The PDK used here is ASAP7 with modified .lib files: the timing, capacitance and power values were changed, while the .lef, .gds and wire RC files are unchanged. All results below are for the modified .lib, and differ from what the original PDK gives.

--- src/rtl/prn_chip_scheduler.sv ---
// Shares one PRN generator datapath across NUM_CH tracking channels: initial load,
// round-robin chip stepping, per-channel chip counting and period-boundary reloads.
module prn_chip_scheduler #(
    parameter int NUM_CH   = 5,
    parameter int CODE_LEN = 10230,
    parameter int CW       = 14,
    parameter int CHW      = 3,
    parameter int WAIT_MAX = 4
) (
    input  logic              clk,
    input  logic              rst_n,
    input  logic              start,
    input  logic              abort,
    input  logic [NUM_CH-1:0] ch_en,
    input  logic [NUM_CH-1:0] ch_req,
    output logic [NUM_CH-1:0] ch_gnt,
    output logic              gen_load,
    output logic              gen_step,
    output logic [CHW-1:0]    gen_sel,
    input  logic              gen_chip,
    input  logic              gen_valid,
    output logic              chip_out,
    output logic [CHW-1:0]    chip_ch,
    output logic [CW-1:0]     chip_idx,
    output logic              chip_valid,
    output logic [NUM_CH-1:0] epoch,
    output logic              busy,
    output logic              err
);

    // state  | meaning
    // IDLE   | waiting for start
    // LOAD   | one cycle per channel index, loads enabled channels
    // ARB    | round-robin search for a requesting channel
    // STEP   | generator advances granted channel by one chip
    // WAIT   | waiting for gen_valid, bounded by WAIT_MAX cycles
    // RELOAD | period boundary, reload granted channel's state
    typedef enum logic [2:0] {
        S_IDLE, S_LOAD, S_ARB, S_STEP, S_WAIT, S_RELOAD
    } state_t;

    localparam int             TW      = $clog2(WAIT_MAX + 1);
    localparam logic [CW-1:0]  LAST    = CW'(CODE_LEN - 1);
    localparam logic [CHW-1:0] CH_LAST = CHW'(NUM_CH - 1);

    state_t          state_q, state_d;
    logic [CHW-1:0]  idx_q, idx_d;
    logic [CHW-1:0]  rr_q, rr_d;
    logic [CHW-1:0]  sel_q, sel_d;
    logic [TW-1:0]   tmr_q, tmr_d;
    logic            err_q, err_d;
    logic [CW-1:0]   cnt_q [NUM_CH];
    logic [CW-1:0]   cnt_d [NUM_CH];
    logic            chip_valid_q, chip_valid_d;
    logic            chip_out_q, chip_out_d;
    logic [CHW-1:0]  chip_ch_q, chip_ch_d;
    logic [CW-1:0]   chip_idx_q, chip_idx_d;

    logic [NUM_CH-1:0] req_v;
    logic              arb_found;
    logic [CHW-1:0]    arb_pick;
    logic [CHW-1:0]    cand;

    // Walk the candidates starting just after the last granted channel.
    always_comb begin
        req_v     = ch_en & ch_req;
        arb_found = 1'b0;
        arb_pick  = '0;
        cand      = (rr_q == CH_LAST) ? '0 : rr_q + CHW'(1);
        for (int k = 0; k < NUM_CH; k++) begin
            if (!arb_found && req_v[cand]) begin
                arb_found = 1'b1;
                arb_pick  = cand;
            end
            cand = (cand == CH_LAST) ? '0 : cand + CHW'(1);
        end
    end

    always_comb begin
        state_d      = state_q;
        idx_d        = idx_q;
        rr_d         = rr_q;
        sel_d        = sel_q;
        tmr_d        = tmr_q;
        err_d        = err_q;
        cnt_d        = cnt_q;
        chip_valid_d = 1'b0;
        chip_out_d   = chip_out_q;
        chip_ch_d    = chip_ch_q;
        chip_idx_d   = chip_idx_q;
        gen_load     = 1'b0;
        gen_step     = 1'b0;
        gen_sel      = '0;
        ch_gnt       = '0;
        epoch        = '0;

        case (state_q)
            S_IDLE: begin
                if (start) begin
                    state_d = S_LOAD;
                    idx_d   = '0;
                    err_d   = 1'b0;
                    for (int i = 0; i < NUM_CH; i++) cnt_d[i] = '0;
                end
            end
            S_LOAD: begin
                gen_sel  = idx_q;
                gen_load = ch_en[idx_q];
                if (idx_q == CH_LAST) state_d = S_ARB;
                else                  idx_d   = idx_q + CHW'(1);
            end
            S_ARB: begin
                gen_sel = sel_q;
                if (arb_found) begin
                    rr_d    = arb_pick;
                    sel_d   = arb_pick;
                    state_d = S_STEP;
                end
            end
            S_STEP: begin
                gen_sel        = sel_q;
                gen_step       = 1'b1;
                ch_gnt[sel_q]  = 1'b1;
                tmr_d          = TW'(WAIT_MAX - 1);
                state_d        = S_WAIT;
            end
            S_WAIT: begin
                gen_sel = sel_q;
                if (gen_valid) begin
                    chip_valid_d = 1'b1;
                    chip_out_d   = gen_chip;
                    chip_ch_d    = sel_q;
                    chip_idx_d   = cnt_q[sel_q];
                    if (cnt_q[sel_q] == LAST) begin
                        epoch[sel_q] = 1'b1;
                        cnt_d[sel_q] = '0;
                        state_d      = S_RELOAD;
                    end else begin
                        cnt_d[sel_q] = cnt_q[sel_q] + CW'(1);
                        state_d      = S_ARB;
                    end
                end else if (tmr_q == '0) begin
                    err_d   = 1'b1;
                    state_d = S_IDLE;
                end else begin
                    tmr_d = tmr_q - TW'(1);
                end
            end
            S_RELOAD: begin
                gen_sel  = sel_q;
                gen_load = 1'b1;
                state_d  = S_ARB;
            end
            default: state_d = S_IDLE;
        endcase

        // abort overrides everything, including a start or chip delivery this cycle
        if (abort) begin
            state_d      = S_IDLE;
            idx_d        = idx_q;
            rr_d         = rr_q;
            sel_d        = sel_q;
            tmr_d        = tmr_q;
            err_d        = err_q;
            cnt_d        = cnt_q;
            chip_valid_d = 1'b0;
            chip_out_d   = chip_out_q;
            chip_ch_d    = chip_ch_q;
            chip_idx_d   = chip_idx_q;
            epoch        = '0;
        end
    end

    always_ff @(posedge clk or negedge rst_n) begin
        if (!rst_n) begin
            state_q      <= S_IDLE;
            idx_q        <= '0;
            rr_q         <= CH_LAST;
            sel_q        <= '0;
            tmr_q        <= '0;
            err_q        <= 1'b0;
            chip_valid_q <= 1'b0;
            chip_out_q   <= 1'b0;
            chip_ch_q    <= '0;
            chip_idx_q   <= '0;
            for (int i = 0; i < NUM_CH; i++) cnt_q[i] <= '0;
        end else begin
            state_q      <= state_d;
            idx_q        <= idx_d;
            rr_q         <= rr_d;
            sel_q        <= sel_d;
            tmr_q        <= tmr_d;
            err_q        <= err_d;
            chip_valid_q <= chip_valid_d;
            chip_out_q   <= chip_out_d;
            chip_ch_q    <= chip_ch_d;
            chip_idx_q   <= chip_idx_d;
            for (int i = 0; i < NUM_CH; i++) cnt_q[i] <= cnt_d[i];
        end
    end

    assign chip_valid = chip_valid_q;
    assign chip_out   = chip_out_q;
    assign chip_ch    = chip_ch_q;
    assign chip_idx   = chip_idx_q;
    assign busy       = (state_q != S_IDLE);
    assign err        = err_q;

endmodule

--- config.mk ---
export PLATFORM = asap7
export DESIGN_NAME = prn_chip_scheduler
export DESIGN_NICKNAME = d
export VERILOG_FILES = /design/src/rtl/prn_chip_scheduler.sv
export SDC_FILE = /design/constraint.sdc
export NUM_CORES = 1
export LEC_CHECK = 0
export BUFFER_PORTS_ARGS = -buffer_cell BUFx2_ASAP7_75t_R
export CORE_MARGIN = 2.5
export CORE_UTILIZATION = 40
export CORNER = TC
export CTS_CLUSTER_SIZE = 40
export DETAILED_ROUTE_END_ITERATION = 10
export GPL_TIMING_DRIVEN = 0
export HOLD_SLACK_MARGIN = 12.0
export PLACE_DENSITY = 0.64
export SYNTH_ARGS = -nofsm -noshare
export SYNTH_HDL_FRONTEND = slang
export SYNTH_SLANG_ARGS = --single-unit
export TC_NLDM_LIB_FILES = /design/modified/asap7sc7p5t_AO_RVT_TT_nldm_211120.lib /design/modified/asap7sc7p5t_INVBUF_RVT_TT_nldm_220122.lib /design/modified/asap7sc7p5t_OA_RVT_TT_nldm_211120.lib /design/modified/asap7sc7p5t_SIMPLE_RVT_TT_nldm_211120.lib /design/modified/asap7sc7p5t_SEQ_RVT_TT_nldm_220123.lib
--- constraint.sdc ---
# times in ps, capacitances in fF
create_clock -name clk -period 695 [get_ports clk]
set_input_delay 34.75 -clock clk [delete_from_list [all_inputs] [get_ports clk]]
set_output_delay 34.75 -clock clk [all_outputs]
set_load 3 [all_outputs]
--- asap7_excerpts/config.mk ---
# Excerpt of asap7/config.mk
# The design's config.mk overrides what is set with ?=.
export DONT_USE_CELLS          = *x1p*_ASAP7* *xp*_ASAP7*
export DONT_USE_CELLS          += SDF* ICG*
export IO_PLACER_H             ?= M4
export IO_PLACER_V             ?= M5
export PLACE_DENSITY ?= 0.60
export MIN_ROUTING_LAYER       ?= M2
export MIN_CLK_ROUTING_LAYER   ?= M4
export MAX_ROUTING_LAYER       ?= M7
--- asap7_excerpts/tech.lef ---
# Excerpt of asap7/lef/asap7_tech_1x_201209.lef
LAYER M2
  TYPE ROUTING ;
  DIRECTION HORIZONTAL ;
  WIDTH 0.018 ;
  PITCH 0.045 0.036 ;
END M2
LAYER M3
  TYPE ROUTING ;
  DIRECTION VERTICAL ;
  PITCH 0.036 ;
  WIDTH 0.018 ;
END M3
LAYER M4
  TYPE ROUTING ;
  DIRECTION HORIZONTAL ;
  PITCH 0.048 ;
  WIDTH 0.024 ;
END M4
LAYER M5
  TYPE ROUTING ;
  DIRECTION VERTICAL ;
  PITCH 0.048 ;
  WIDTH 0.024 ;
END M5
LAYER M6
  TYPE ROUTING ;
  DIRECTION HORIZONTAL ;
  PITCH 0.064 ;
  WIDTH 0.032 ;
END M6
LAYER M7
  TYPE ROUTING ;
  DIRECTION VERTICAL ;
  PITCH 0.064 ;
  WIDTH 0.032 ;
  TYPE ROUTING ;
  DIRECTION VERTICAL ;
END M7
# Excerpt of asap7/lef/asap7sc7p5t_28_R_1x_220121a.lef
SITE asap7sc7p5t
  CLASS CORE ;
  SIZE 0.054 BY 0.270 ;
END asap7sc7p5t
--- asap7_excerpts/setRC.tcl ---
# Excerpt of asap7/setRC.tcl
# kohm/um and fF/um, for estimates until the routed wires are extracted.
set_layer_rc -layer M2 -resistance 4.62311E-02 -capacitance 1.84542E-01
set_layer_rc -layer M3 -resistance 3.63251E-02 -capacitance 1.53955E-01
set_layer_rc -layer M4 -resistance 2.03083E-02 -capacitance 1.89434E-01
set_layer_rc -layer M5 -resistance 1.93005E-02 -capacitance 1.71593E-01
set_layer_rc -layer M6 -resistance 1.18619E-02 -capacitance 1.76146E-01
set_layer_rc -layer M7 -resistance 1.25311E-02 -capacitance 1.47030E-01
set_wire_rc -signal -resistance 3.23151E-02 -capacitance 1.73323E-01
set_wire_rc -clock -resistance 5.13971E-02 -capacitance 1.44549E-01
--- asap7_excerpts/modified/cells.lib ---
/* modified .lib: these are not the original PDK's values */
/* Excerpt of the modified library that the flow read. It holds, for a selection of cell families,
   the type with the most total area after synthesis (run 1). It also covers part of the worst setup
   path after synthesis (run 1). Some of that path's arcs have their delay table, with only the
   index points near the path's slews and loads. Further tables are examples, with their first few
   index points only. Units and nominal conditions, the same in each file, are given once.
   Everything else is left out. */
/* /design/modified/asap7sc7p5t_AO_RVT_TT_nldm_211120.lib (modified) */
library (asap7sc7p5t_AO_RVT_TT_nldm_211120) {
  delay_model : table_lookup;
  capacitive_load_unit (1,ff);
  leakage_power_unit : "1pW";
  time_unit : "1ps";
  voltage_unit : "1V";
  nom_voltage : 0.7;
  lu_table_template (delay_template_7x7_x1) {
    variable_1 : input_net_transition;
    variable_2 : total_output_net_capacitance;
  }
  cell (AO21x1_ASAP7_75t_R) {
    area : 0.08748;
    leakage_power () {
      value : 246.306;
    }
    pin (Y) {
      direction : output;
      function : "(A1 * A2) + (B)";
      max_capacitance : 46.08;
      timing () {
        related_pin : "A2";
        timing_sense : positive_unate;
        timing_type : combinational;
        cell_fall (delay_template_7x7_x1) {
          index_1 ("5, 10");
          index_2 ("0.72, 1.44");
          values ( \
            "21.7342, 25.2032", \
            "23.369, 26.8422" \
          );
        }
      }
    }
    pin (A1) {
      direction : input;
      capacitance : 0.528224;
    }
    pin (A2) {
      direction : input;
      capacitance : 0.541519;
    }
    pin (B) {
      direction : input;
      capacitance : 0.5422;
    }
  }
}
/* /design/modified/asap7sc7p5t_INVBUF_RVT_TT_nldm_220122.lib (modified) */
library (asap7sc7p5t_INVBUF_RVT_TT_nldm_211120) {
  lu_table_template (delay_template_7x7_x1) {
    variable_1 : input_net_transition;
    variable_2 : total_output_net_capacitance;
  }
  cell (BUFx12f_ASAP7_75t_R) {
    area : 0.26244;
    pin (Y) {
      direction : output;
      function : "A";
      max_capacitance : 368.64;
      timing () {
        related_pin : "A";
        timing_sense : positive_unate;
        timing_type : combinational;
        cell_fall (delay_template_7x7_x1) {
          index_1 ("10, 20, 40, 80");
          index_2 ("5.76, 11.52");
          values ( \
            "21.3833, 24.1762", \
            "25.5145, 28.2972", \
            "32.5548, 35.4294", \
            "42.1946, 45.3039" \
          );
        }
      }
    }
    pin (A) {
      direction : input;
      capacitance : 2.7646;
    }
  }
  cell (BUFx2_ASAP7_75t_R) {
    area : 0.0729;
    leakage_power () {
      value : 253.752;
    }
    pin (Y) {
      direction : output;
      function : "A";
      max_capacitance : 92.16;
    }
    pin (A) {
      direction : input;
      capacitance : 0.630449;
    }
  }
  cell (INVx1_ASAP7_75t_R) {
    area : 0.04374;
    leakage_power () {
      value : 108.968;
    }
    pin (Y) {
      direction : output;
      function : "!A";
      max_capacitance : 46.08;
      timing () {
        related_pin : "A";
        timing_sense : negative_unate;
        timing_type : combinational;
        cell_rise (delay_template_7x7_x1) {
          index_1 ("5, 10, 20");
          index_2 ("0.72, 1.44");
          values ( \
            "7.32158, 10.4317", \
            "9.22132, 12.3129", \
            "12.2888, 16.1847" \
          );
        }
      }
    }
    pin (A) {
      direction : input;
      capacitance : 0.526939;
    }
  }
}
/* /design/modified/asap7sc7p5t_OA_RVT_TT_nldm_211120.lib (modified) */
library (asap7sc7p5t_OA_RVT_TT_nldm_211120) {
  lu_table_template (delay_template_7x7_x1) {
    variable_1 : input_net_transition;
    variable_2 : total_output_net_capacitance;
  }
  power_lut_template (power_template_7x7_x1) {
    variable_1 : input_transition_time;
    variable_2 : total_output_net_capacitance;
  }
  cell (OA21x2_ASAP7_75t_R) {
    area : 0.10206;
    pin (Y) {
      direction : output;
      function : "(A1 * B) + (A2 * B)";
      max_capacitance : 92.16;
      timing () {
        related_pin : "A2";
        timing_sense : positive_unate;
        timing_type : combinational;
        cell_fall (delay_template_7x7_x1) {
          index_1 ("10, 20, 40");
          index_2 ("1.44, 2.88");
          values ( \
            "45.4542, 51.7249", \
            "51.1568, 57.4251", \
            "62.0504, 68.355" \
          );
        }
      }
    }
    pin (A1) {
      direction : input;
      capacitance : 0.549137;
    }
    pin (A2) {
      direction : input;
      capacitance : 0.579042;
    }
    pin (B) {
      direction : input;
      capacitance : 0.566927;
    }
  }
  cell (OAI22x1_ASAP7_75t_R) {
    area : 0.1458;
    leakage_power () {
      value : 237.524;
    }
    pin (Y) {
      direction : output;
      function : "(!A1 * !A2) + (!B1 * !B2)";
      max_capacitance : 46.08;
      internal_power () {
        related_pin : "B2";
        when : "(!A1 * A2 * !B1)";
        rise_power (power_template_7x7_x1) {
          index_1 ("5, 10, 20");
          index_2 ("0.72, 1.44");
          values ( \
            "0.375222, 0.376042", \
            "0.369283, 0.369426", \
            "0.364279, 0.366256" \
          );
        }
      }
    }
    pin (A1) {
      direction : input;
      capacitance : 1.05957;
    }
    pin (A2) {
      direction : input;
      capacitance : 1.19612;
    }
    pin (B1) {
      direction : input;
      capacitance : 0.968961;
    }
    pin (B2) {
      direction : input;
      capacitance : 1.11057;
    }
  }
}
/* /design/modified/asap7sc7p5t_SIMPLE_RVT_TT_nldm_211120.lib (modified) */
library (asap7sc7p5t_SIMPLE_RVT_TT_nldm_211120) {
  lu_table_template (delay_template_7x7_x1) {
    variable_1 : input_net_transition;
    variable_2 : total_output_net_capacitance;
  }
  power_lut_template (power_template_7x7_x1) {
    variable_1 : input_transition_time;
    variable_2 : total_output_net_capacitance;
  }
  cell (AND2x2_ASAP7_75t_R) {
    area : 0.08748;
    leakage_power () {
      value : 343.01;
    }
    pin (Y) {
      direction : output;
      function : "(A * B)";
      max_capacitance : 92.16;
    }
    pin (A) {
      direction : input;
      capacitance : 0.608991;
    }
    pin (B) {
      direction : input;
      capacitance : 0.663166;
    }
  }
  cell (AND3x1_ASAP7_75t_R) {
    area : 0.08748;
    pin (Y) {
      direction : output;
      function : "(A * B * C)";
      max_capacitance : 46.08;
      timing () {
        related_pin : "A";
        timing_sense : positive_unate;
        timing_type : combinational;
        cell_fall (delay_template_7x7_x1) {
          index_1 ("10, 20");
          index_2 ("0.72, 1.44");
          values ( \
            "15.9478, 18.6538", \
            "19.3302, 22.0596" \
          );
        }
      }
    }
    pin (A) {
      direction : input;
      capacitance : 0.743091;
    }
    pin (B) {
      direction : input;
      capacitance : 0.696799;
    }
    pin (C) {
      direction : input;
      capacitance : 0.695885;
    }
  }
  cell (NAND2x1_ASAP7_75t_R) {
    area : 0.08748;
    leakage_power () {
      value : 118.606;
    }
    pin (Y) {
      direction : output;
      function : "(!A) + (!B)";
      max_capacitance : 46.08;
      timing () {
        related_pin : "A";
        timing_sense : negative_unate;
        timing_type : combinational;
        cell_rise (delay_template_7x7_x1) {
          index_1 ("5, 10");
          index_2 ("0.72, 1.44");
          values ( \
            "12.4525, 16.0096", \
            "14.511, 18.1848" \
          );
        }
      }
      internal_power () {
        related_pin : "B";
        rise_power (power_template_7x7_x1) {
          index_1 ("5, 10");
          index_2 ("0.72, 1.44, 2.88");
          values ( \
            "0.157055, 0.163302, 0.168363", \
            "0.150876, 0.155771, 0.161433" \
          );
        }
      }
    }
    pin (A) {
      direction : input;
      capacitance : 0.891165;
    }
    pin (B) {
      direction : input;
      capacitance : 0.891298;
    }
  }
  cell (NOR2x1_ASAP7_75t_R) {
    area : 0.08748;
    leakage_power () {
      value : 96.8341;
    }
    pin (Y) {
      direction : output;
      function : "(!A * !B)";
      max_capacitance : 46.08;
      timing () {
        related_pin : "A";
        timing_sense : negative_unate;
        timing_type : combinational;
        cell_rise (delay_template_7x7_x1) {
          index_1 ("5, 10, 20");
          index_2 ("0.72, 1.44");
          values ( \
            "18.3274, 23.8677", \
            "21.2966, 26.8807", \
            "26.0108, 32.2244" \
          );
        }
      }
    }
    pin (A) {
      direction : input;
      capacitance : 1.01137;
    }
    pin (B) {
      direction : input;
      capacitance : 1.02735;
    }
  }
  cell (OR2x2_ASAP7_75t_R) {
    area : 0.08748;
    leakage_power () {
      value : 217.77;
    }
    pin (Y) {
      direction : output;
      function : "(A) + (B)";
      max_capacitance : 92.16;
    }
    pin (A) {
      direction : input;
      capacitance : 0.440844;
    }
    pin (B) {
      direction : input;
      capacitance : 0.453065;
    }
  }
  cell (OR4x1_ASAP7_75t_R) {
    area : 0.10206;
    pin (Y) {
      direction : output;
      function : "(A) + (B) + (C) + (D)";
      max_capacitance : 46.08;
      timing () {
        related_pin : "D";
        timing_sense : positive_unate;
        timing_type : combinational;
        cell_fall (delay_template_7x7_x1) {
          index_1 ("10, 20, 40");
          index_2 ("0.72, 1.44");
          values ( \
            "38.0614, 42.1602", \
            "39.9445, 44.0644", \
            "43.3908, 47.4987" \
          );
        }
      }
    }
    pin (A) {
      direction : input;
      capacitance : 0.518672;
    }
    pin (B) {
      direction : input;
      capacitance : 0.480114;
    }
    pin (C) {
      direction : input;
      capacitance : 0.476566;
    }
    pin (D) {
      direction : input;
      capacitance : 0.493492;
    }
  }
  cell (TIEHIx1_ASAP7_75t_R) {
    area : 0.04374;
    leakage_power () {
      value : 1.45554;
    }
    pin (H) {
      direction : output;
      function : "1";
    }
  }
  cell (XNOR2x2_ASAP7_75t_R) {
    area : 0.16038;
    leakage_power () {
      value : 319.325;
    }
    pin (Y) {
      direction : output;
      function : "(A * B) + (!A * !B)";
      max_capacitance : 92.16;
      timing () {
        related_pin : "A";
        timing_sense : positive_unate;
        timing_type : combinational;
        when : "B";
        cell_rise (delay_template_7x7_x1) {
          index_1 ("5, 10");
          index_2 ("1.44, 2.88");
          values ( \
            "32.1755, 37.6056", \
            "33.872, 39.3013" \
          );
        }
      }
    }
    pin (A) {
      direction : input;
      capacitance : 1.05047;
    }
    pin (B) {
      direction : input;
      capacitance : 1.01558;
    }
  }
}
/* /design/modified/asap7sc7p5t_SEQ_RVT_TT_nldm_220123.lib (modified) */
library (asap7sc7p5t_SEQ_RVT_TT_nldm_220123) {
  lu_table_template (delay_template_7x7) {
    variable_1 : input_net_transition;
    variable_2 : total_output_net_capacitance;
  }
  power_lut_template (passive_power_template_7x1) {
    variable_1 : input_transition_time;
  }
  cell (DFFASRHQNx1_ASAP7_75t_R) {
    area : 0.37908;
    leakage_power () {
      value : 429.947;
    }
    pin (QN) {
      direction : output;
      function : "IQN";
      max_capacitance : 46.08;
      timing () {
        related_pin : "CLK";
        timing_sense : non_unate;
        timing_type : rising_edge;
        cell_fall (delay_template_7x7) {
          index_1 ("5, 10, 20");
          index_2 ("1.44, 2.88, 5.76, 11.52");
          values ( \
            "60.4583, 69.9047, 83.8711, 106.35", \
            "62.2522, 71.7032, 85.6695, 108.154", \
            "65.7456, 75.1984, 89.1672, 111.653" \
          );
        }
      }
    }
    pin (CLK) {
      direction : input;
      capacitance : 0.486044;
      internal_power () {
        when : "(!D * !RESETN * !SETN * !QN)";
        rise_power (passive_power_template_7x1) {
          index_1 ("5, 10, 20");
          values ( \
            "0.250993, 0.248262, 0.243674" \
          );
        }
      }
    }
    pin (D) {
      direction : input;
      capacitance : 0.589763;
    }
    pin (RESETN) {
      direction : input;
      capacitance : 0.776779;
    }
    pin (SETN) {
      direction : input;
      capacitance : 1.13342;
    }
    ff (IQN,IQNN) {
      clear : "!SETN";
      clocked_on : "CLK";
      next_state : "!D";
      preset : "!RESETN";
    }
  }
}
(results with the modified .lib)
# ---- Yosys cells after proc, flatten, opt, wreduce, memory -nomap -nowiden
# Cells that the tools add are included.
dict set report totals {
  word_cells 152
  output_inout_bits 36
  reg_bits 105
  in_bits 16
}
dict set report op_classes {
  addsub 8
  mux 68
  eq_ne 22
  magnitude_cmp 10
  n_reduce_logical 24
  n_bitwise 5
}
# cell n
set ops {}
lappend ops {{two-way mux 70 bit} 3}
lappend ops {{one-hot mux 70 bit (2 select lines)} 1}
lappend ops {{AND 70 bit} 1}
lappend ops {{bitwise mux 70 bit} 1}
lappend ops {{inverter 70 bit} 1}
lappend ops {{two-way mux 3 bit} 21}
lappend ops {{binary-select mux 14 bit (select 3 bit)} 1}
lappend ops {{demux 14 bit (select 3 bit)} 1}
lappend ops {{two-way mux 14 bit} 3}
lappend ops {{less-than comparator 3 x 4 -> 1 bit (second input constant)} 7}
lappend ops {{two-way mux 5 bit} 5}
lappend ops {{== test 3 bit (second input constant)} 8}
lappend ops {{two-way mux 1 bit} 19}
lappend ops {{adder 3 x 1 -> 3 bit (second input constant)} 6}
lappend ops {{binary-select mux 1 bit (select 3 bit)} 6}
lappend ops {{one-hot mux 3 bit (2 select lines)} 3}
lappend ops {{one-hot mux 3 bit (6 select lines)} 1}
lappend ops {{AND reduction 4 bit} 4}
lappend ops {{adder 14 x 1 -> 14 bit (second input constant)} 1}
lappend ops {{== test 14 bit (second input constant)} 1}
lappend ops {{inequality test 2 bit (second input constant)} 6}
lappend ops {{inequality test 3 bit (second input constant)} 3}
lappend ops {{== test 3 x 2 -> 1 bit (second input constant)} 2}
lappend ops {{logical AND 1 bit} 6}
lappend ops {{other kinds (18)} 26}

# ---- Longest topological paths before layout
# Gate-level depths: netlist (run 1).
dict set report depth {
  depth_word 20
  depth_mapped 12
  ltp_nobuf 8
}

# ---- Worst setup path after synthesis (run 1)
# OpenSTA, ideal clock, no wires.
dict set report synth_path {
  kind {flip-flop to flip-flop}
  startpoint {register rr_q[0] (netlist name)}
  endpoint {register tmr_q[1]}
  period_less_slack_ps 514.1
  arrival_time_ps 505.6
  stages_incl_launch_ff 11
  setup_time_ps 8.5
  setup_slack_ps 180.9
  required_ps 686.5
  cell_sequence {DFFASRHQNx1 BUFx12f BUFx12f AND3x1 AO21x1 OA33x2 OA21x2 OR5x2 OA22x2 OR4x1 OA21x2}
}
# item line_no
set synth_lines {}
lappend synth_lines {{end signal: assignment} 192} ;# tmr_q <= tmr_d;
lappend synth_lines {{end: declaration} 50} ;# logic [TW-1:0] tmr_q, tmr_d;

# ---- Cells and area after synthesis (run 1), for the excerpt's cell types
# cell n total_area_um2
set synth_cell_usage {}
lappend synth_cell_usage {DFFASRHQNx1 103 39.045}
lappend synth_cell_usage {OAI22x1 56 8.165}
lappend synth_cell_usage {NAND2x1 52 4.549}
lappend synth_cell_usage {AND2x2 50 4.374}
lappend synth_cell_usage {AO21x1 43 3.762}
lappend synth_cell_usage {INVx1 83 3.630}
lappend synth_cell_usage {BUFx2 48 3.499}
lappend synth_cell_usage {OA21x2 32 3.266}
lappend synth_cell_usage {AND3x1 33 2.887}
lappend synth_cell_usage {NOR2x1 19 1.662}
lappend synth_cell_usage {OR2x2 19 1.662}
lappend synth_cell_usage {XNOR2x2 7 1.123}
lappend synth_cell_usage {OR4x1 9 0.919}
lappend synth_cell_usage {BUFx12f 2 0.525}
lappend synth_cell_usage {TIEHIx1 1 0.044}
lappend synth_cell_usage {{other types (24)} 151 20.354}
lappend synth_cell_usage {total 708 99.465}

# ---- Worst setup path after synthesis (run 1), arc by arc
# OpenSTA, ideal clock, no wires.
dict set report synth_launch {
  kind {flip-flop to flip-flop}
  launch_clk_at_ps 0.0
}
# cell arc edge_in_out input_transition_ps load_cap_fF arc_delay_ps
set synth_path_arcs {}
lappend synth_path_arcs {DFFASRHQNx1 {CLK to QN} {rise to fall} 0.0 4.03 73.7}
lappend synth_path_arcs {BUFx12f {A to Y} {fall to fall} 47.3 10.94 36.9}
lappend synth_path_arcs {BUFx12f {A to Y} {fall to fall} 15.6 6.85 24.2}
lappend synth_path_arcs {AND3x1 {A to Y} {fall to fall} 11.0 0.54 15.6}
lappend synth_path_arcs {AO21x1 {A2 to Y} {fall to fall} 7.3 0.54 21.6}
lappend synth_path_arcs {OA33x2 {A3 to Y} {fall to fall} 11.3 1.52 74.9}
lappend synth_path_arcs {OA21x2 {A2 to Y} {fall to fall} 31.3 2.77 63.1}
lappend synth_path_arcs {OR5x2 {D to Y} {fall to fall} 29.2 3.30 66.8}
lappend synth_path_arcs {OA22x2 {B2 to Y} {fall to fall} 27.5 0.87 57.2}
lappend synth_path_arcs {OR4x1 {D to Y} {fall to fall} 18.6 0.56 38.8}
lappend synth_path_arcs {OA21x2 {B to Y} {fall to fall} 13.2 0.59 32.7}
dict set report synth_capture {
  arrival_time_ps 505.6
  required_ps 686.5
  setup_slack_ps 180.9
}

(results with the modified .lib)
==> flow_summary.rst, run 1 <==
.. list-table::
   :header-rows: 1

   * - Metric
     - Value
   * - Result of the run
     - complete, no violations
   * - Maximum number of buffers from clock root to sink
     - 2
   * - Clock tree from TritonCTS
     - built
   * - Average vias per placed instance
     - 7.57
   * - DP Cell Count
     - 977
   * - Per-cell routed wire length
     - 2.50 um
   * - Share of the synthesized area in compound gates (AO/OA/AOI/OAI)
     - 30.2%
   * - Critical path class
     - flip-flop to primary output
   * - Number of design rule violations left after detail routing
     - 0
   * - Worst supply voltage drop on vdd
     - 3.06 mV
   * - Post-synthesis xor/xnor area fraction
     - 1.61%
   * - Cell family with most CP delay
     - simple AND/OR/NAND/NOR gates
   * - Final-stage net count
     - 901
   * - Number of antenna cells inserted
     - 0
   * - Cell at the slowest stage of the critical path
     - DFFASRHQNx1_ASAP7_75t_R
   * - Seq/Total Area, Yosys
     - 39.3%
   * - Fraction of the mapped netlist area in adder cells
     - 0%
   * - Critical path's largest stage delay
     - 89 ps
   * - Data required time at the worst endpoint
     - 660 ps
   * - CORE AREA
     - 242 sq um
   * - Power density relative to cell area
     - 6350 mW/mm^2
   * - Num rows
     - 57
   * - Share of synthesized flip-flops with an asynchronous set or reset
     - 100%
   * - Via count of the first global-routing pass
     - 6,508
   * - Final wirelength
     - 2520 um
   * - Setup repair after global routing missed its margin
     - false
   * - Worst slew margin
     - 45.1%
   * - Worst min-delay path class
     - primary input to flip-flop
   * - Global-route wire length before repair
     - 3780 um
   * - Data arrival time at the worst-slack endpoint
     - 637 ps
   * - Crit path top cell by count
     - BUFx2_ASAP7_75t_R
   * - Die H
     - 20.8 um
   * - Seq cells post-synth
     - 103
   * - M3 wirelength from detailed routing
     - 1240 um
   * - Max_cap viols
     - 0
   * - Cell area after technology mapping
     - 99.5 sq um
   * - Iteration count of the initial detailed-routing pass
     - 4
   * - Clock insertion delay at the later pin of the skew report
     - 87 ps
   * - CP bufs+invs
     - 4
   * - Minimum clock period after layout
     - 672 ps
   * - Nature of the critical path startpoint
     - flip-flop
   * - Main flop type after synthesis
     - DFFASRHQNx1_ASAP7_75t_R
   * - Max Freq
     - 1.49 GHz
   * - Largest net degree at the start of global routing
     - 44
   * - M4 wirelength from detailed routing
     - 242 um
   * - Leakage power total
     - 141 nW
   * - Critical path peak fanout
     - 10
   * - Final slew viol count
     - 0
   * - Total of buffers placed on input and output ports
     - 51
   * - Finished Layout Cells
     - 1,004
   * - Cell at the root of the clock tree
     - BUFx4_ASAP7_75t_R
   * - Estimated wirelength of the detail-placed design
     - 1890 um
   * - Simple logic cell fraction of the synthesized area
     - 20.6%
   * - Number of top-level pins
     - 52
   * - Post-route fraction of the period consumed by the critical path
     - 96.7%
   * - Cells traversed along the worst timing path
     - BUFx12f, AND2x2, AND2x2, BUFx2, AOI221x1, OR5x1, OR5x1, BUFx2, NOR2x2, AND3x1, BUFx2
   * - Number of unique standard cell types used by synthesis
     - 39
   * - Total setup buffers inserted after CTS
     - 0
   * - Proportion of layout cells with a drive suffix above 1
     - 31.9%
   * - Fin Clk Skew
     - 9.04 ps
   * - Clock tree sinks
     - 103
   * - Combinational family with the most area after synthesis
     - compound AO/OA/AOI/OAI gates
   * - CTS HTree Levels
     - 3
   * - Final setup vio count
     - 0
   * - Starting Density
     - 41.1%
   * - Synthesis Warnings
     - 1
   * - Mapped Avg Cell Area
     - 0.140 sq um
   * - Setup tns final
     - 0 ps
   * - Routed length on M2
     - 966 um
   * - First-iteration detailed-routing DRC count
     - 271
   * - Synthesized instance count
     - 708
   * - Die Footprint
     - 431 sq um
   * - Detailed-route via count
     - 7,602
   * - Die boundary width
     - 20.8 um
   * - Nature of the critical path endpoint
     - primary output
   * - Worst slew pin tran
     - 176 ps
   * - Global route total overflow
     - 0
   * - Reg clk slew, reported paths
     - 41 ps
   * - Total track usage
     - 6.92%
   * - Layout Area Growth over Synthesis
     - 15.6%
   * - Clock buffer count from CTS
     - 9
   * - Antenna-violating nets left
     - 0
   * - Weighted congestion reported at the end of routability-driven placement
     - 0.556
   * - Number of hold-slack violations in the final timing report
     - 0
metrics by stage:
step	hold slack [ps]	power, W	setup slack (ps)	util (%)	instance area, sq um
6_report	21.0	0.000730	22.8	47.5	115
5_1_grt	17.4	0.000758	4.99	47.5	115
4_1_cts	18.7	0.000728	12.1	47.5	115
3_5_place_dp	59.5	0.000635	102	46.2	112
3_3_place_gp	58.0	0.000633	99.9	45.9	111
2_1_floorplan	7.02	0.000542	181	-	104
what timing repair did:
item	CTS	global route
endpoints found under the hold margin	38	0
endpoints found under the setup margin	0	5
hold buffers	11	0
gates resized for setup	0	1
power breakdown:
part	internal, W	leakage (nW)	switching (W)
Sequential	0.000136	22.5	0.0000190
Clock	0.0000244	4.50	0.0000699
Combinational	0.000174	114	0.000306
Total	0.000335	141	0.000395
per-layer routing:
metal / share of wire (%) / track usage (%)
M3: 49 / 14.0
M2: 38 / 16.6
M7: 0 / 0
M4: 9.6 / 1.25
M5: 2.7 / 1.64
M6: 0 / 0
layout make-up:
class                   instances  area, sq um
fillers                      1283          127
multi-input cells             465         52.2
flip-flops and latches        103         39.0
repair buffers                 64         5.31
plain buffers                  56         4.61
tie cells                     103         4.51
inverters                      83         3.63
well taps                     114         3.32
clock inverters                 7         1.44
clock buffers                   9        0.919
sequential cells by signal (all words and copies together), names as in the netlist:
| signal | count |
|---|---|
| tmr_q | 3 |
| sel_q | 1 |
| cnt_q | 70 |
| chip_valid | 1 |
| rr_q | 3 |
| chip_out | 1 |
| idx_q | 3 |
| state_q | 3 |
| chip_ch | 3 |
| chip_idx | 14 |
| err | 1 |
placed cells by master, fill, tap and decap left out, types with 15 or more instances in the layout:
cell                     instances
OR2x2_ASAP7_75t_R               19
INVx1_ASAP7_75t_R               83
DFFASRHQNx1_ASAP7_75t_R        103
OA21x2_ASAP7_75t_R              32
AO21x1_ASAP7_75t_R              43
NAND2x1_ASAP7_75t_R             52
AND2x2_ASAP7_75t_R              50
TIEHIx1_ASAP7_75t_R            103
NOR2x1_ASAP7_75t_R              18
OAI22x1_ASAP7_75t_R             56
OA211x2_ASAP7_75t_R             16
OR3x1_ASAP7_75t_R               15
BUFx2_ASAP7_75t_R              109
AND3x1_ASAP7_75t_R              33
tightest hold or removal path: stages:
cell and delay [ps]:
BUFx2_ASAP7_75t_R 16, BUFx2_ASAP7_75t_R 29, OAI22x1_ASAP7_75t_R 21, AO22x1_ASAP7_75t_R 28
logic make-up after synthesis:
kind of cell / Yosys count
AOI/OAI and AO/OA: 232
xor gates and xnor gates: 10
DFF: 103
other: 1
buffers and inverters: 139
and+or+nand+nor: 223
path summary, 6_finish.rpt:
check / from / end / slack [ps] / cells after the start
worst max-delay path: rr_q[0] / epoch[3] / 23 / 11
worst min-delay path: abort / state_q[0] / 21 / 4
worst max register to register: rr_q[0] / cnt_q[61] / 83 / 12
worst min register to register: tmr_q[2] / tmr_q[2] / 57 / 1
max in group asynchronous: rst_n / rr_q[2] / 542 / 5
min in group asynchronous: rst_n / cnt_q[52] / 24 / 5
cells in the mapped netlist (6+ instances only):
cell | number | area share, %
NOR2x1_ASAP7_75t_R | 19 | 1.7
OR2x2_ASAP7_75t_R | 19 | 1.7
AO211x2_ASAP7_75t_R | 13 | 3.0
OR3x1_ASAP7_75t_R | 15 | 1.3
OA21x2_ASAP7_75t_R | 32 | 3.3
AO221x1_ASAP7_75t_R | 11 | 1.6
AOI221x1_ASAP7_75t_R | 8 | 1.6
AO21x1_ASAP7_75t_R | 43 | 3.8
XNOR2x2_ASAP7_75t_R | 7 | 1.1
INVx1_ASAP7_75t_R | 83 | 3.6
AO32x1_ASAP7_75t_R | 13 | 1.5
OAI21x1_ASAP7_75t_R | 14 | 1.6
AOI22x1_ASAP7_75t_R | 6 | 0.88
OA211x2_ASAP7_75t_R | 16 | 1.9
BUFx2_ASAP7_75t_R | 48 | 3.5
NAND2x1_ASAP7_75t_R | 52 | 4.6
AND3x1_ASAP7_75t_R | 33 | 2.9
DFFASRHQNx1_ASAP7_75t_R | 103 | 39
AO22x1_ASAP7_75t_R | 6 | 0.79
OR4x1_ASAP7_75t_R | 9 | 0.92
AND4x1_ASAP7_75t_R | 12 | 1.2
AOI21x1_ASAP7_75t_R | 10 | 1.2
AND2x2_ASAP7_75t_R | 50 | 4.4
OAI22x1_ASAP7_75t_R | 56 | 8.2
Power figures use the tool's default switching activity.
==> inputs of run 2 (changes only) <==
--- a/config.mk
+++ b/config.mk
@@ -10,4 +10,5 @@
 export CORE_UTILIZATION = 40
 export CORNER = TC
+export CTS_CLUSTER_DIAMETER = 10
 export CTS_CLUSTER_SIZE = 40
 export DETAILED_ROUTE_END_ITERATION = 10
==> constraint.sdc (replaced) <==
# times in ps, capacitances in fF
create_clock -name clk -period 695 [get_ports clk]
set_input_delay 69.5 -clock clk [delete_from_list [all_inputs] [get_ports clk]]
set_output_delay 69.5 -clock clk [all_outputs]
set_load 3 [all_outputs]
(results with the modified .lib)
==> run 2 against run 1 <==
Global-route usage unchanged. Core utilization about the same. Worst hold slack got worse by 4.4 ps. Sequential cell count unchanged. Non-clock buffer count decreased by 3. Routed wire length increased by 0.16%. Sequential power about the same. First-iteration DRC count increased by 5.5%.
==> flow_summary.rst, run 2 (synthesis gave the netlist of run 1 again) <==
.. list-table::
   :header-rows: 1

   * - Metric
     - Value
   * - Net load switching power
     - 0.000395 W (about the same)
   * - Power share of the sequential group
     - 21.1% (was 21.3%)
   * - Die boundary width
     - 20.8 um (unchanged)
   * - Die H
     - 20.8 um (unchanged)
   * - Worst slew margin
     - 57.3% (was 45.1%)
   * - Leakage power total
     - 142 nW (was 141 nW)
   * - Fin Clk Skew
     - 8.97 ps (was 9.04 ps)
   * - Result of the run
     - complete, no violations (unchanged)
   * - Weighted congestion reported at the end of routability-driven placement
     - 0.556 (unchanged)
   * - Clock network fraction of total power
     - 12.8% (was 12.9%)
   * - Data arrival time at the worst-slack endpoint
     - 612 ps (was 637 ps)
   * - Iteration count of the initial detailed-routing pass
     - 4 (unchanged)
   * - Number of hold-slack violations in the final timing report
     - 0 (unchanged)
   * - Final wirelength
     - 2520 um (about the same)
   * - Maximum number of buffers from clock root to sink
     - 2 (unchanged)
   * - Number of top-level pins
     - 52 (unchanged)
   * - Estimated wirelength of the detail-placed design
     - 1890 um (unchanged)
   * - Final instance area
     - 115 sq um (about the same)
   * - Final Power
     - 0.000734 W (was 0.000730 W)
   * - Hold slack final
     - 16.6 ps (was 21.0 ps)
   * - Internal Dissipation
     - 0.000339 W (was 0.000335 W)
   * - Largest net degree at the start of global routing
     - 44 (unchanged)
   * - Setup repair after global routing missed its margin
     - false (unchanged)
   * - Num rows
     - 57 (unchanged)
   * - Via count of the first global-routing pass
     - 6,464 (was 6,508)
   * - Average vias per placed instance
     - 7.56 (was 7.57)
   * - Nature of the critical path endpoint
     - primary output (unchanged)
   * - Starting Density
     - 41.1% (unchanged)
   * - Total track usage
     - 6.92% (unchanged)
   * - Routed length on M2
     - 984 um (was 966 um)
   * - Data required time at the worst endpoint
     - 626 ps (was 660 ps)
   * - Number of antenna cells inserted
     - 0 (unchanged)
   * - Per-cell routed wire length
     - 2.52 um (was 2.50 um)
   * - Antenna-violating nets left
     - 0 (unchanged)
   * - Clock tree sinks
     - 103 (unchanged)
   * - Register-to-register setup slack
     - 90 ps (was 83 ps)
   * - Global-route wire length before repair
     - 3770 um (was 3780 um)
   * - Worst supply voltage drop on vdd
     - 3.06 mV (about the same)
   * - Post-route fraction of the period consumed by the critical path
     - 98.0% (was 96.7%)
   * - M4 wirelength from detailed routing
     - 235 um (was 242 um)
   * - Number of cells on the worst reg-to-reg path
     - 10 (was 12)
   * - Reg area
     - 39.0 sq um (unchanged)
   * - Final setup vio count
     - 0 (unchanged)
   * - Clock buffer count from CTS
     - 9 (unchanged)
   * - Layout Area Growth over Synthesis
     - 15.6% (about the same)
   * - CORE AREA
     - 242 sq um (unchanged)
   * - Worst reg2reg path endpoint
     - cnt_q[53] (was cnt_q[61])
   * - M3 wirelength from detailed routing
     - 1230 um (was 1240 um)
   * - Max Freq
     - 1.47 GHz (was 1.49 GHz)
   * - Layout filler cell count
     - 1,283 (unchanged)
   * - Reg clk slew, reported paths
     - 41 ps (about the same)
   * - Die Footprint
     - 431 sq um (unchanged)
   * - Finished Layout Cells
     - 1,001 (was 1,004)
   * - Worst min-delay path endpoint
     - state_q[2] (was state_q[0])
   * - Placed cell areas
     - 112 sq um (unchanged)
   * - Max_cap viols
     - 0 (unchanged)
   * - Comb pwr share
     - 66.1% (was 65.8%)
   * - Nature of the critical path startpoint
     - flip-flop (unchanged)
   * - Critical path peak fanout
     - 10 (unchanged)
   * - Clock insertion delay at the later pin of the skew report
     - 87 ps (about the same)
   * - Share of total power consumed by net switching
     - 53.9% (was 54.1%)
   * - CTS HTree Levels
     - 3 (unchanged)
   * - Startpoint of the worst register-to-register path
     - rr_q[1] (was rr_q[0])
   * - Register bank with the most flops
     - cnt_q (unchanged)
   * - Critical path class
     - flip-flop to primary output (unchanged)
   * - Power density relative to cell area
     - 6380 mW/mm^2 (was 6350 mW/mm^2)
   * - Setup tns final
     - 0 ps (unchanged)
   * - Total of buffers placed on input and output ports
     - 51 (unchanged)
   * - First-iteration detailed-routing DRC count
     - 286 (was 271)
   * - Start point of the worst hold path
     - gen_valid (was abort)
   * - Worst slew pin tran
     - 137 ps (was 176 ps)
   * - Clock tree from TritonCTS
     - built (unchanged)
   * - Global route total overflow
     - 0 (unchanged)
   * - Number of flip-flops in the largest register
     - 70 (unchanged)
   * - Final slew viol count
     - 0 (unchanged)
   * - Number of design rule violations left after detail routing
     - 0 (unchanged)
   * - Commonest non-fill, non-tap cells in the layout
     - DFFASRHQNx1_ASAP7_75t_R, TIEHIx1_ASAP7_75t_R, BUFx2_ASAP7_75t_R (was BUFx2_ASAP7_75t_R, DFFASRHQNx1_ASAP7_75t_R, TIEHIx1_ASAP7_75t_R)
   * - Final-stage net count
     - 898 (was 901)
   * - Detailed-route via count
     - 7,568 (was 7,602)
   * - Cell at the root of the clock tree
     - BUFx4_ASAP7_75t_R (unchanged)
   * - Number of instances on the worst hold path
     - 3 (was 4)
   * - DP Cell Count
     - 977 (unchanged)
   * - Proportion of layout cells with a drive suffix above 1
     - 31.7% (was 31.9%)
   * - Minimum clock period after layout
     - 681 ps (was 672 ps)
   * - Multi-input gate area in the final layout
     - 52.2 sq um (unchanged)
   * - Worst min-delay path class
     - primary input to flip-flop (unchanged)
## run 2: cell types whose count changed in the layout (fill, tap and decap cells not counted), sizes merged
cell,previous run,this run
BUF,129,126
## run 2: metal layers
metal	vias to the layer above	part of all wire [%]	GRT usage, %
M7	-	0	0
M6	0	0	0
M5	0	2.6	1.70
M4	55	9.3	1.25
M3	476	49	13.9
M2	4288	39	16.6
M1	2749	-	-
## run 2: final cells by class
type                       count  area share [%]
multi-input combinational    465            45.4
sequential                   103            34.0
timing repair buffer          61            4.49
buffer                        56            4.16
tie                          103            3.92
inverter                      83            3.16
tap                          114            2.89
clock inverter                 7            1.26
clock buffer                   9           0.799
## run 2: per-stage QoR
step / util, % / worst slack, ps
2_1_floorplan: - / 147
3_3_place_gp: 45.9 / 75.7
3_5_place_dp: 46.2 / 79.7
4_1_cts: 47.3 / 1.54
5_1_grt: 47.6 / 1.75
6_report: 47.6 / 13.8
## run 2: how the worst max path moves through the flow
stage	start	end	depth (start not counted)
6_report	rr_q[0]	epoch[3]	11
5_1_grt	rr_q[0]	epoch[3]	11
4_1_cts	rr_q[0]	epoch[3]	11
3_5_place_dp	rr_q[0]	epoch[3]	11
3_3_place_gp	rr_q[0]	epoch[3]	11
2_1_floorplan	rr_q[0]	epoch[3]	10
## run 2: what timing repair did
action | in CTS | in global routing
resized for setup | 1 | 5
endpoints found under the hold margin | 32 | 6
endpoints found under the setup margin | 5 | 5
hold buffers | 2 | 1
pin swaps | 1 | 1
setup buffers | 2 | 3
cloned | 0 | 0
## run 2: power by group through the flow
stage          clock network [W]  logic (W)  registers [W]
2_1_floorplan                  0   0.000386       0.000156
3_3_place_gp                   0   0.000474       0.000159
3_5_place_dp                   0   0.000475       0.000159
4_1_cts                0.0000955   0.000479       0.000155
5_1_grt                 0.000101   0.000506       0.000156
6_report               0.0000942   0.000485       0.000155
## run 2: worst max-delay path, cell delays in order, from the launching register on
cell and delay, ps:
DFFASRHQNx1_ASAP7_75t_R 81, BUFx12_ASAP7_75t_R 47, BUFx12f_ASAP7_75t_R 28, OA211x2_ASAP7_75t_R 61, OA21x2_ASAP7_75t_R 54, OR2x2_ASAP7_75t_R 32, OR5x1_ASAP7_75t_R 46, OR5x1_ASAP7_75t_R 45
BUFx6f_ASAP7_75t_R 30, NOR2x2_ASAP7_75t_R 33, AND3x1_ASAP7_75t_R 31, BUFx2_ASAP7_75t_R 30
==> inputs of run 3 (changes only) <==
PLACE_DENSITY = default   (was 0.64)
PLACE_DENSITY_LB_ADDON = 0.1   (was default)
(results with the modified .lib)
==> run 3 against run 2 <==
Global-route usage rose by 0.44 points. Total power grew 1.4%. Non-clock buffer count rose by 8. Cell area is 0.84% higher. First-iteration DRC count shrank 47%. Sequential cell count unchanged. Routed wire length grew 6.3%. Die area is the same. Clock power is 5.8% higher. Worst setup slack better by 2.0 ps. Critical endpoint unchanged. Largest cell class unchanged.
==> flow_summary.rst, run 3 (synthesis gave the netlist of run 1 again) <==
.. list-table::
   :header-rows: 1

   * - Metric
     - Value
   * - Clock network fraction of total power
     - 13.4% (was 12.8%)
   * - Hold slack final
     - 19.4 ps (was 16.6 ps)
   * - Weighted congestion reported at the end of routability-driven placement
     - 0.587 (was 0.556)
   * - Comb pwr share
     - 65.8% (was 66.1%)
   * - Proportion of layout cells with a drive suffix above 1
     - 32.3% (was 31.7%)
   * - Worst min-delay path class
     - primary input to flip-flop (unchanged)
   * - Worst slew pin tran
     - 145 ps (was 137 ps)
   * - Number of top-level pins
     - 52 (unchanged)
   * - Estimated wirelength of the detail-placed design
     - 2000 um (was 1890 um)
   * - Largest net degree at the start of global routing
     - 50 (was 44)
   * - Setup tns final
     - 0 ps (unchanged)
   * - Total of buffers placed on input and output ports
     - 51 (unchanged)
   * - Number of flip-flops in the largest register
     - 70 (unchanged)
   * - Per-cell routed wire length
     - 2.65 um (was 2.52 um)
   * - Reg clk slew, reported paths
     - 39 ps (was 41 ps)
   * - Die boundary width
     - 20.8 um (unchanged)
   * - Layout Area Growth over Synthesis
     - 16.6% (was 15.6%)
   * - Die H
     - 20.8 um (unchanged)
   * - Clock tree from TritonCTS
     - built (unchanged)
   * - M3 wirelength from detailed routing
     - 1300 um (was 1230 um)
   * - Antenna-violating nets left
     - 0 (unchanged)
   * - Share of total power consumed by net switching
     - 54.1% (was 53.9%)
   * - Via count of the first global-routing pass
     - 6,911 (was 6,464)
   * - Routed length on M2
     - 1030 um (was 984 um)
   * - Clock insertion delay at the later pin of the skew report
     - 89 ps (was 87 ps)
   * - Data required time at the worst endpoint
     - 626 ps (about the same)
   * - Average vias per placed instance
     - 7.63 (was 7.56)
   * - Critical path class
     - flip-flop to primary output (unchanged)
   * - Detailed-route via count
     - 7,702 (was 7,568)
   * - Internal Dissipation
     - 0.000342 W (was 0.000339 W)
   * - Total track usage
     - 7.35% (was 6.92%)
   * - Number of antenna cells inserted
     - 0 (unchanged)
   * - PnR worst setup slack
     - 15.8 ps (was 13.8 ps)
   * - Max Freq
     - 1.47 GHz (about the same)
   * - Final wirelength
     - 2680 um (was 2520 um)
   * - Clock tree sinks
     - 103 (unchanged)
   * - Commonest non-fill, non-tap cells in the layout
     - DFFASRHQNx1_ASAP7_75t_R, TIEHIx1_ASAP7_75t_R, BUFx2_ASAP7_75t_R (unchanged)
   * - Post-route fraction of the period consumed by the critical path
     - 97.7% (was 98.0%)
   * - Power share of the sequential group
     - 20.8% (was 21.1%)
   * - Global route total overflow
     - 0 (unchanged)
   * - M4 wirelength from detailed routing
     - 262 um (was 235 um)
   * - Power density relative to cell area
     - 6420 mW/mm^2 (was 6380 mW/mm^2)
   * - Worst supply voltage drop on vdd
     - 2.70 mV (was 3.06 mV)
   * - Fraction of the core area covered by cells at the end of the flow
     - 48.0% (was 47.6%)
   * - Max_cap viols
     - 0 (unchanged)
   * - Net load switching power
     - 0.000402 W (was 0.000395 W)
   * - Final slew viol count
     - 0 (unchanged)
   * - Cell at the root of the clock tree
     - BUFx4_ASAP7_75t_R (unchanged)
   * - Critical path peak fanout
     - 9 (was 10)
   * - Nature of the critical path endpoint
     - primary output (unchanged)
   * - Data arrival time at the worst-slack endpoint
     - 610 ps (was 612 ps)
   * - First-iteration detailed-routing DRC count
     - 153 (was 286)
   * - Result of the run
     - complete, no violations (unchanged)
   * - Leakage power total
     - 145 nW (was 142 nW)
   * - Number of hold-slack violations in the final timing report
     - 0 (unchanged)
   * - Nature of the critical path startpoint
     - flip-flop (unchanged)
   * - Starting Density
     - 41.1% (unchanged)
   * - Worst slew margin
     - 54.6% (was 57.3%)
   * - Global-route wire length before repair
     - 4000 um (was 3770 um)
   * - Setup repair after global routing missed its margin
     - false (unchanged)
   * - Final setup vio count
     - 0 (unchanged)
   * - Register bank with the most flops
     - cnt_q (unchanged)
   * - Die Footprint
     - 431 sq um (unchanged)
   * - Maximum number of buffers from clock root to sink
     - 2 (unchanged)
   * - Worst setup slack before clock tree synthesis
     - 73.2 ps (was 79.7 ps)
   * - CTS HTree Levels
     - 3 (unchanged)
   * - Num rows
     - 57 (unchanged)
   * - Number of design rule violations left after detail routing
     - 0 (unchanged)
   * - CORE AREA
     - 242 sq um (unchanged)
   * - Clock buffer count from CTS
     - 9 (unchanged)
   * - Iteration count of the initial detailed-routing pass
     - 4 (unchanged)
   * - Minimum clock period after layout
     - 679 ps (was 681 ps)
   * - Final-stage net count
     - 906 (was 898)
   * - Fin Clk Skew
     - 9.39 ps (was 8.97 ps)
run 3: power groups by stage:
stage	combinational, W	clock, W	sequential [W]
after floorplan	0.000386	0	0.000156
after global placement	0.000474	0	0.000159
after detailed placement	0.000478	0	0.000159
after CTS	0.000484	0.000101	0.000155
after global routing	0.000511	0.000106	0.000156
final	0.000490	0.0000997	0.000155
run 3: timing repair:
action | in CTS | in global routing
pin swaps | 1 | 3
endpoints found under the setup margin | 5 | 5
cloned | 0 | 0
hold endpoints to repair | 26 | 1
hold buffers | 4 | 1
gates resized for setup | 3 | 4
setup buffers | 4 | 7
run 3: critical path, stage by stage (launching register included):
cell	delay [ps]
DFFASRHQNx1_ASAP7_75t_R	85
BUFx12_ASAP7_75t_R	49
BUFx12f_ASAP7_75t_R	28
OA211x2_ASAP7_75t_R	60
OA21x2_ASAP7_75t_R	54
OR2x2_ASAP7_75t_R	32
OR5x1_ASAP7_75t_R	46
OR5x1_ASAP7_75t_R	44
BUFx6f_ASAP7_75t_R	28
NOR2x2_ASAP7_75t_R	31
AND3x1_ASAP7_75t_R	31
BUFx2_ASAP7_75t_R	29
run 3: cell type report:
class | instances | area [sq um]
repair buffers | 69 | 5.83
fillers | 1260 | 126
multi-input cells | 465 | 52.2
plain buffers | 56 | 4.81
tie cells | 103 | 4.51
flip-flops and latches | 103 | 39.0
clock buffers | 9 | 0.919
clock inverters | 7 | 1.71
well taps | 114 | 3.32
inverters | 83 | 3.63
run 3: routing by layer:
metal  global-route usage, %  share of wire (%)  up-vias
M7                         0                  0        -
M1                         -                  -     2765
M5                      1.92                3.2        0
M3                      14.8                 49      565
M6                         0                  0        0
M2                      17.0                 38     4303
M4                      1.88                9.8       69
run 3: worst paths after layout:
path	from	cells past startpoint	endpoint	slack, ps
setup reg to reg	rr_q[1]	10	cnt_q[61]	86
max in group asynchronous	rst_n	5	cnt_q[54]	546
hold / removal	gen_chip	3	chip_out	19
hold reg to reg	tmr_q[2]	1	tmr_q[2]	59
setup / recovery	rr_q[0]	11	epoch[3]	16
min in group asynchronous	rst_n	3	chip_idx[10]	22
run 3: metrics by stage:
step	total power, W	instance area, sq um	std cells
finish	0.000744	116	1009
global route	0.000774	116	1009
CTS	0.000740	115	1001
detailed placement	0.000638	112	977
global placement	0.000633	111	975
floorplan	0.000542	104	810
